<file path="config.mk">
export PLATFORM = ihp-sg13g2
export DESIGN_NAME = multicycle_control
export DESIGN_NICKNAME = d
export VERILOG_FILES = /design/src/rtl/multicycle_control.sv
export SDC_FILE = /design/constraint.sdc
export NUM_CORES = 1
export LEC_CHECK = 0
export BUFFER_PORTS_ARGS = -buffer_cell sg13g2_buf_2
export CELL_PAD_IN_SITES_DETAIL_PLACEMENT = 0
export CELL_PAD_IN_SITES_GLOBAL_PLACEMENT = 1
export CORE_UTILIZATION = 30
export DETAILED_ROUTE_END_ITERATION = 8
export PLACE_DENSITY_LB_ADDON = 0.2
export SYNTH_ARGS = -nofsm -noshare
export SYNTH_HDL_FRONTEND = slang
export SYNTH_SLANG_ARGS = --single-unit
</file>
<file path="constraint.sdc">
create_clock -name clk -period 1.4 [get_ports clk]
set_input_delay 0.28 -clock clk [delete_from_list [all_inputs] [get_ports clk]]
set_output_delay 0.28 -clock clk [all_outputs]
set_load 0.1 [all_outputs]
</file>
<file path="src/rtl/multicycle_control.sv">
// Multicycle MIPS-style control FSM.
// Sequences fetch/decode/execute and drives datapath strobes.
module multicycle_control (
  input  logic       clk,
  input  logic       reset,
  input  logic [5:0] opcode,
  input  logic       mem_ready,
  output logic       PCWrite,
  output logic       PCWriteCond,
  output logic       IorD,
  output logic       MemRead,
  output logic       MemWrite,
  output logic       IRWrite,
  output logic       MemtoReg,
  output logic       RegDst,
  output logic       RegWrite,
  output logic       ALUSrcA,
  output logic [1:0] ALUSrcB,
  output logic [1:0] ALUOp,
  output logic [1:0] PCSource,
  output logic       instr_done,
  output logic       illegal_op,
  output logic [3:0] state
);

  typedef enum logic [3:0] {
    FETCH   = 4'd0,
    DECODE  = 4'd1,
    MEMADR  = 4'd2,
    MEMRD   = 4'd3,
    MEMWB   = 4'd4,
    MEMWR   = 4'd5,
    EXEC    = 4'd6,
    RWB     = 4'd7,
    BRANCH  = 4'd8,
    JUMP    = 4'd9,
    ADDI_EX = 4'd10,
    ADDI_WB = 4'd11
  } state_e;

  localparam logic [5:0] OP_LW   = 6'b100011;
  localparam logic [5:0] OP_SW   = 6'b101011;
  localparam logic [5:0] OP_RT   = 6'b000000;
  localparam logic [5:0] OP_BEQ  = 6'b000100;
  localparam logic [5:0] OP_J    = 6'b000010;
  localparam logic [5:0] OP_ADDI = 6'b001000;

  state_e     state_q, state_d;
  logic [5:0] op_q, op_d;

  always_ff @(posedge clk) begin
    if (reset) begin
      state_q <= FETCH;
      op_q    <= '0;
    end else begin
      state_q <= state_d;
      op_q    <= op_d;
    end
  end

  always_comb begin
    state_d     = state_q;
    op_d        = op_q;
    PCWrite     = 1'b0;
    PCWriteCond = 1'b0;
    IorD        = 1'b0;
    MemRead     = 1'b0;
    MemWrite    = 1'b0;
    IRWrite     = 1'b0;
    MemtoReg    = 1'b0;
    RegDst      = 1'b0;
    RegWrite    = 1'b0;
    ALUSrcA     = 1'b0;
    ALUSrcB     = 2'b00;
    ALUOp       = 2'b00;
    PCSource    = 2'b00;
    instr_done  = 1'b0;
    illegal_op  = 1'b0;
    case (state_q)
      FETCH: begin
        MemRead = 1'b1;
        ALUSrcB = 2'b01;
        IRWrite = mem_ready;
        PCWrite = mem_ready;
        if (mem_ready) state_d = DECODE;
      end
      DECODE: begin
        ALUSrcB = 2'b11;
        op_d    = opcode;
        case (opcode)
          OP_LW, OP_SW: state_d = MEMADR;
          OP_RT:        state_d = EXEC;
          OP_BEQ:       state_d = BRANCH;
          OP_J:         state_d = JUMP;
          OP_ADDI:      state_d = ADDI_EX;
          default: begin
            state_d    = FETCH;
            illegal_op = 1'b1;
          end
        endcase
      end
      MEMADR: begin
        ALUSrcA = 1'b1;
        ALUSrcB = 2'b10;
        state_d = (op_q == OP_LW) ? MEMRD : MEMWR;
      end
      MEMRD: begin
        MemRead = 1'b1;
        IorD    = 1'b1;
        if (mem_ready) state_d = MEMWB;
      end
      MEMWB: begin
        MemtoReg   = 1'b1;
        RegWrite   = 1'b1;
        instr_done = 1'b1;
        state_d    = FETCH;
      end
      MEMWR: begin
        MemWrite   = 1'b1;
        IorD       = 1'b1;
        instr_done = mem_ready;
        if (mem_ready) state_d = FETCH;
      end
      EXEC: begin
        ALUSrcA = 1'b1;
        ALUOp   = 2'b10;
        state_d = RWB;
      end
      RWB: begin
        RegDst     = 1'b1;
        RegWrite   = 1'b1;
        instr_done = 1'b1;
        state_d    = FETCH;
      end
      BRANCH: begin
        ALUSrcA     = 1'b1;
        ALUOp       = 2'b01;
        PCSource    = 2'b01;
        PCWriteCond = 1'b1;
        instr_done  = 1'b1;
        state_d     = FETCH;
      end
      JUMP: begin
        PCSource   = 2'b10;
        PCWrite    = 1'b1;
        instr_done = 1'b1;
        state_d    = FETCH;
      end
      ADDI_EX: begin
        ALUSrcA = 1'b1;
        ALUSrcB = 2'b10;
        state_d = ADDI_WB;
      end
      ADDI_WB: begin
        RegWrite   = 1'b1;
        instr_done = 1'b1;
        state_d    = FETCH;
      end
      default: state_d = FETCH;
    endcase
    // reset kills every side-effecting strobe, whatever state we are in
    if (reset) begin
      PCWrite     = 1'b0;
      PCWriteCond = 1'b0;
      IRWrite     = 1'b0;
      RegWrite    = 1'b0;
      MemWrite    = 1'b0;
      MemRead     = 1'b0;
      instr_done  = 1'b0;
      illegal_op  = 1'b0;
    end
  end

  assign state = state_q;

endmodule

</file>
==> results_dict.tcl, run 1 <==
set metrics [dict create \
    clk_root_buffer_cell "buf_4" \
    dpl.hpwl_um 3210 \
    status "complete, no violations" \
    cts_buffer_depth 2 \
    cts_buffers 3 \
    die_y_um 108 \
    crit_buf_inv 1 \
    antenna_found_initial 0 \
    grtUsageTotal_pct 4.71 \
    row_count 19 \
    clock_latency_ps 170 \
    startpoint_type "register" \
    portBuffers 30 \
    syn-cell-area_um2 1610 \
    drv_slew 0 \
    worstPathCellList "nand2b_2 > o21ai_1 > nor2b_1 > nor4_2 > buf_16" \
    finalSetupViolations 0 \
    ys_seq_area_share_pct 30.4 \
    final_nets 176 \
    avgViaCountPerCell 5.75 \
    path_class "register to output port" \
    hold_buffers 0 \
    core_area_um2 5240 \
    path_delay_family "simple AND/OR/NAND/NOR gates" \
    tap_cells 0 \
    cp.arrival_ps 1060 \
    rsz0062_at_grt "false" \
    power_leakage_nw 197 \
    rr_worst_depth 6 \
    post-route-period-util_pct 95.4 \
    clkTransAtPathRegs_ps 50 \
    cp.required_ps 1120 \
    ir_worst_vdd_uv 3210 \
    cp-end-kind "output port" \
    wl_per_cell_um 23.5 \
    drive_above_1_share_pct 39.8 \
    syn_inst 124 \
    skew_ps 5.86 \
    final_cell_mix "buf_2, nand2_1, a21oi_1" \
    power_density_nw_per_um2 608 \
    dpl-instance-area_um2 2320 \
    drt-total-wl_um 3910 \
    fmax_mhz 749 \
    initial_core_util_pct 30.8 \
    dr.pass1.iters 4 \
    synth-warning-count 1 \
    synth_cell_types 31 \
    die_area_um2 11700 \
    drc 0 \
    final_common_cell "buf_2" \
    cp_slowest_cell "dfrbpq_2" \
    num_vias 954 \
    tightest_slew_ps 231 \
    period_needed_ps 1340 \
    fp.dieW_um 108 \
    synthToLayoutAreaGrowth_pct 49.6 \
    final_design_area_no_fill_um2 2410 \
    cp_max_fo 8 \
    reg2reg_slack_ps 260 \
    antennaDiodeCount 0 \
    cp.depth 5 \
    h-tree-depth 1 \
    synth_top_area_share_pct 30.4 \
    grt_max_degree 9 \
    relSlewSlack_pct 90.8 \
    grt_pass1_vias 1049 \
    clock_sinks 10 \
    final_hold_viol_count 0 \
    drv_fanout 0 \
    whs_path_depth 3 \
    cts_tree "done" \
    ant_nets 0 \
    ys_ff_latch 10 \
    slowest_delay_ps 240 \
    drtIter0Drc 41 \
    min_path_type "input port to register" \
    ys_top_cells_by_area "dfrbpq_1, a21oi_1, nand2_1" \
    syn_avg_cell_area_um2 13.0 \
    power_mw 1.47 \
    gp_congestion 0.502 \
    grt_pass1_wl_um 6340 \
    overflow 0 \
    synth_area_leader_cell "dfrbpq_1" \
    max_cap_violations 0 \
    io_pins 31 \
]
==> metrics by stage <==
| stage | hold slack, ps | util, % | TNS [ps] | worst slack [ps] | std cells |
|---|---|---|---|---|---|
| 2_1_floorplan | 276 | - | -2700 | -527 | 133 |
| 3_3_place_gp | 301 | 44.4 | 0 | 178 | 160 |
| 3_5_place_dp | 297 | 44.4 | 0 | 162 | 160 |
| 4_1_cts | 302 | 45.5 | 0 | 1.56 | 165 |
| 5_1_grt | 313 | 46.1 | 0 | 5.63 | 166 |
| 6_report | 307 | 46.1 | 0 | 64.8 | 166 |
==> logic make-up after synthesis <==
| kind of cell | after synthesis | share of synthesized area (%) |
|---|---|---|
| and+or+nand+nor | 71 | 38.9 |
| xor gates and xnor gates | 4 | 3.60 |
| DFF | 10 | 30.4 |
| buffers and inverters | 14 | 11.0 |
| other | 1 | 0.450 |
| muxes | 1 | 1.12 |
| AOI/OAI and AO/OA | 23 | 14.5 |
==> Yosys cell counts, drive strengths merged <==
cell	instances
and4	1
or2	5
nor3	8
a221oi	3
xor2	1
nor2	15
xnor2	3
nand2	16
nand3	1
or3	3
mux2	1
dfrbpq	10
buf	11
o21ai	4
tiehi	1
a22oi	2
and2	4
inv	2
dlygate4sd1	1
nor4	6
a21oi	14
nand4	1
nand2b	7
nor2b	4
==> worst min-delay path, stage by stage <==
cell	delay (ps)
buf_2	70
nand2_1	40
a21oi_1	50
==> registers in the layout, summed over array words and instances (netlist names) <==
name	flops
state	4
op_q	6
==> power breakdown <==
part	internal [mW]	total (mW)	switching [mW]
clock	0.0868	0.158	0.0708
sequential	0.448	0.483	0.0350
combinational	0.303	0.825	0.522
total	0.838	1.47	0.628
==> final timing paths <==
path | endpoint | startpoint
setup / recovery | instr_done | state[1]
hold / removal | op_q[0] | opcode[0]
setup reg to reg | state[2] | state[0]
hold reg to reg | op_q[3] | op_q[3]
==> metal layers <==
metal | global-route usage, % | part of all wire [%] | wire, um | vias to the layer above
Metal5 | 0 | 0 | 0 | -
Metal4 | 0 | 1.9 | 73 | 0
Metal1 | - | - | - | 504
Metal3 | 7.28 | 44 | 1710 | 17
Metal2 | 12.2 | 54 | 2120 | 433
==> layout make-up <==
| type | instances | area, um^2 |
|---|---|---|
| fillers | 325 | 2830 |
| multi-input cells | 99 | 1080 |
| repair buffers | 41 | 704 |
| flip-flops and latches | 10 | 497 |
| tie cells | 10 | 72.6 |
| clock buffers | 4 | 50.8 |
| inverters | 2 | 10.9 |
==> timing repair <==
action | in CTS | in global routing
setup buffers | 1 | 1
gates cloned | 0 | 0
endpoints found under the setup margin | 1 | 7
pin swaps | 2 | 1
gates resized for setup | 1 | 6
No activity file was read; power rests on OpenSTA's default activity.
==> inputs of run 2 (changes only) <==
--- a/config.mk
+++ b/config.mk
@@ -8,9 +8,12 @@
 export BUFFER_PORTS_ARGS = -buffer_cell sg13g2_buf_2
 export CELL_PAD_IN_SITES_DETAIL_PLACEMENT = 0
 export CELL_PAD_IN_SITES_GLOBAL_PLACEMENT = 1
+export CORE_MARGIN = 20
 export CORE_UTILIZATION = 30
 export DETAILED_ROUTE_END_ITERATION = 8
+export MAX_ROUTING_LAYER = Metal4
 export PLACE_DENSITY_LB_ADDON = 0.2
+export SKIP_CTS_REPAIR_TIMING = 1
 export SYNTH_ARGS = -nofsm -noshare
 export SYNTH_HDL_FRONTEND = slang
 export SYNTH_SLANG_ARGS = --single-unit
==> run 2 against run 1 <==
Net effect:
- combinational power shrank 0.8%
- global-route usage increased by 1.2 points
- non-clock buffer count rose by 2
- register-to-register slack better by 80 ps
- worst hold slack worse by 12 ps
==> results_dict.tcl, run 2 (same netlist as run 1, synthesis figures left out) <==
set metrics [dict create \
    status "complete, no violations" \
    tap_cells 0 \
    reg2reg_from "state[0]" \
    gp_congestion 0.623 \
    cp.required_ps 1120 \
    drv_slew 0 \
    grtUsageTotal_pct 5.96 \
    largest_reg_flops 6 \
    antennaDiodeCount 0 \
    whs_path_depth 3 \
    rr_worst_depth 5 \
    core_area_um2 4960 \
    seq_area_um2 497 \
    finalSetupViolations 0 \
    final_cell_mix "buf_2, nand2_1, a21oi_1" \
    h-tree-depth 1 \
    synthToLayoutAreaGrowth_pct 43.8 \
    initial_core_util_pct 32.5 \
    power_density_nw_per_um2 625 \
    drv_fanout 0 \
    cts_tree "done" \
    hold_ws_ps 295 \
    die_y_um 113 \
    wl_per_cell_um 23.2 \
    row_count 18 \
    grt_max_degree 9 \
    clock_sinks 10 \
    final_nets 178 \
    timing.rr.end "state[2]" \
    hold_end "op_q[5]" \
    grt.metal3_usage_pct 7.58 \
    drive_above_1_share_pct 38.7 \
    tightest_slew_ps 221 \
    grt_pass1_wl_um 6180 \
    drt-total-wl_um 3890 \
    use_metal4_pct 0 \
    clock_latency_ps 170 \
    ant_nets 0 \
    post-route-period-util_pct 95.1 \
    multiInputGateArea_um2 1070 \
    io_pins 31 \
    power_leakage_nw 179 \
    grt_pass1_vias 1021 \
    final_util_pct 46.7 \
    reg2reg_slack_ps 340 \
    cp-end-kind "output port" \
    period_needed_ps 1330 \
    avgViaCountPerCell 5.71 \
    clkTransAtPathRegs_ps 50 \
    num_vias 959 \
    fillers 318 \
    cts_buffer_depth 2 \
    cp.arrival_ps 1050 \
    dpl.hpwl_um 3180 \
    relSlewSlack_pct 91.2 \
    skew_ps 6.76 \
    drtIter0Drc 53 \
    startpoint_type "register" \
    cp_max_fo 6 \
    max_cap_violations 0 \
    grt_util_metal2_pct 9.74 \
    drc 0 \
    regMostFlops "op_q" \
    dr.pass1.iters 4 \
    min_path_type "input port to register" \
    fp.dieW_um 113 \
    grt-busiest-layer "Metal2" \
    portBuffers 30 \
    path_class "register to output port" \
    die_area_um2 12800 \
    final_hold_viol_count 0 \
    overflow 0 \
    cts_buffers 3 \
    antenna_found_initial 0 \
    clk_root_buffer_cell "buf_4" \
    min_from "opcode[5]" \
    ir_worst_vdd_uv 2020 \
    fmax_mhz 751 \
    final_common_cell "buf_2" \
]
[run 2: area by class of cell]
class | instances | share of cell area (%)
clock buffer | 4 | 2.19
inverter | 2 | 0.469
multi-input combinational | 99 | 46.0
sequential | 10 | 21.4
tie | 10 | 3.13
timing repair buffer | 43 | 26.8
[run 2: how the worst max path moves through the flow]
stage	startpoint	endpoint	cells past startpoint
after floorplan	state[2]	RegWrite	5
after global placement	opcode[1]	illegal_op	5
after detailed placement	opcode[1]	illegal_op	5
after CTS	state[0]	ALUSrcB[1]	5
after global routing	state[3]	illegal_op	4
final	state[3]	illegal_op	4
[run 2: report_power, final]
| part | switching (mW) | total [mW] | internal (mW) |
|---|---|---|---|
| clock | 0.0679 | 0.155 | 0.0867 |
| combinational | 0.526 | 0.818 | 0.292 |
| sequential | 0.0292 | 0.477 | 0.448 |
| total | 0.623 | 1.45 | 0.826 |
[run 2: worst max-delay path: stages, from the launching register on]
cell	delay (ps)
dfrbpq_2	210
or2_2	180
or2_1	140
nor4_2	210
buf_16	150
[run 2: through the flow]
step	cell area [um^2]	power (mW)	setup WS (ps)	TNS [ps]	cells
5_1_grt	2320	1.52	-4.99	-4.99	168
4_1_cts	2280	1.44	23.8	0	165
3_3_place_gp	2230	1.28	187	0	161
6_report	2320	1.45	68.2	0	168
3_5_place_dp	2230	1.28	158	0	161
2_1_floorplan	1880	1.10	-527	-2700	133
[run 2: metal layers]
metal	wire (um)	share of wire, %
Metal2	2000	51
Metal3	1880	48
Metal5	0	0
Metal4	8	0.21
==> inputs of run 3 (changes only) <==
--- a/config.mk
+++ b/config.mk
@@ -13,6 +13,7 @@
 export DETAILED_ROUTE_END_ITERATION = 8
 export MAX_ROUTING_LAYER = Metal4
 export PLACE_DENSITY_LB_ADDON = 0.2
+export SETUP_SLACK_MARGIN = 0.4
 export SKIP_CTS_REPAIR_TIMING = 1
 export SYNTH_ARGS = -nofsm -noshare
 export SYNTH_HDL_FRONTEND = slang
==> run 3 against run 2 <==
Net effect:
- combinational power up 22%
- sequential share of layout area is 4.2 points lower
- clock skew down 3.9 ps
- design area is 25% higher
==> results_dict.tcl, run 3 (same netlist as run 1, synthesis figures left out) <==
set metrics [dict create \
    status "complete, no violations" \
    clk_root_buffer_cell "buf_4" \
    wl_metal4_um 84 \
    crit_buf_inv 2 \
    relSlewSlack_pct 90.2 \
    period_needed_ps 1360 \
    final_util_pct 58.2 \
    core_area_um2 4960 \
    initial_core_util_pct 32.5 \
    reg2reg_from "state[3]" \
    ir_worst_vdd_uv 3900 \
    final_cell_mix "buf_1, buf_2, buf_8" \
    cp-endpoint "instr_done" \
    clock_latency_ps 170 \
    cp-end-kind "output port" \
    slowest_delay_ps 250 \
    critPathLaunch "state[2]" \
    drive_above_1_share_pct 49.2 \
    drtIter0Drc 94 \
    final_nets 203 \
    tightest_slew_ps 245 \
    min_path_type "register to register" \
    skew_ps 2.90 \
    die_y_um 113 \
    drv_fanout 0 \
    tap_cells 0 \
    die_area_um2 12800 \
    antennaDiodeCount 0 \
    avgViaCountPerCell 5.80 \
    final_common_cell "buf_1" \
    reg2reg_slack_ps 350 \
    wl_metal3_um 2050 \
    portBuffers 30 \
    drt-total-wl_um 4800 \
    synthToLayoutAreaGrowth_pct 79.1 \
    power_leakage_nw 164 \
    row_count 18 \
    overflow 0 \
    cp_slowest_cell "nor4_2" \
    cp.required_ps 1120 \
    cts_tree "done" \
    num_vias 1120 \
    gp_congestion 0.633 \
    startpoint_type "register" \
    post-route-period-util_pct 97.2 \
    ant_nets 0 \
    fmax_mhz 735 \
    io_pins 31 \
    grt_pass1_wl_um 6160 \
    wl_per_cell_um 24.9 \
    antenna_found_initial 0 \
    fillers 254 \
    worstPathCellList "buf_2 > o21ai_1 > nor2b_1 > nor4_2 > buf_16" \
    clkTransAtPathRegs_ps 40 \
    cts_buffer_depth 2 \
    cts_buffers 3 \
    wl_metal2_um 2660 \
    regMostFlops "op_q" \
    fp.dieW_um 113 \
    drc 0 \
    h-tree-depth 1 \
    finalSetupViolations 0 \
    clock_sinks 10 \
    drv_slew 0 \
    dr.pass1.iters 4 \
    grt_max_degree 9 \
    largest_reg_flops 6 \
    cp_max_fo 6 \
    path_class "register to output port" \
    cp.arrival_ps 1080 \
    final_hold_viol_count 0 \
    hold_ws_ps 306 \
    path_delay_family "simple AND/OR/NAND/NOR gates" \
    max_cap_violations 0 \
    dpl.hpwl_um 3230 \
    timing.rr.end "state[1]" \
    cp.depth 5 \
    grt_pass1_vias 1032 \
    rsz0062_at_grt "true" \
    power_density_nw_per_um2 561 \
    grtUsageTotal_pct 6.02 \
    rr_worst_depth 8 \
]
run 3: tightest hold or removal path, cell delays in order, from the launching register on:
cell and delay [ps]:
dfrbpq_1 190, nand2_2 40, a21oi_1 50
run 3: routing by layer:
metal   part of all wire, %  track usage (%)  vias to the layer above
Metal5                    0                -                        -
Metal3                   43             7.10                       26
Metal4                  1.8                0                        0
Metal2                   55             10.6                      536
Metal1                    -                -                      558
run 3: worst min path at each step:
stage / from / end / slack, ps / depth (start not counted)
finish: op_q[5] / op_q[5] / 310 / 2
global route: opcode[0] / op_q[0] / 310 / 3
CTS: opcode[4] / op_q[4] / 310 / 3
detailed placement: op_q[3] / op_q[3] / 300 / 2
global placement: op_q[1] / op_q[1] / 290 / 2
floorplan: op_q[5] / op_q[5] / 280 / 2
run 3: power by group:
group          switching [mW]  total, mW  internal, mW
combinational           0.591      0.996         0.406
clock                  0.0601      0.147        0.0865
sequential             0.0284      0.477         0.448
run 3: layout make-up:
type	instances	area, um^2	area share [%]
multi-input cells	99	1140	39.6
tie cells	10	72.6	2.51
inverters	2	10.9	0.377
flip-flops and latches	10	497	17.2
repair buffers	68	1110	38.6
clock buffers	4	50.8	1.76
run 3: stage by stage:
step | setup slack (ps) | instances | TNS, ps | total power, mW | area, um^2
2_1_floorplan | -527 | 133 | -2690 | 1.14 | 1950
3_3_place_gp | 171 | 162 | 0 | 1.23 | 2220
3_5_place_dp | 131 | 162 | 0 | 1.23 | 2220
4_1_cts | -5.32 | 166 | -5.32 | 1.38 | 2270
5_1_grt | -52.3 | 193 | -54.2 | 1.69 | 2890
6_report | 38.6 | 193 | 0 | 1.62 | 2890
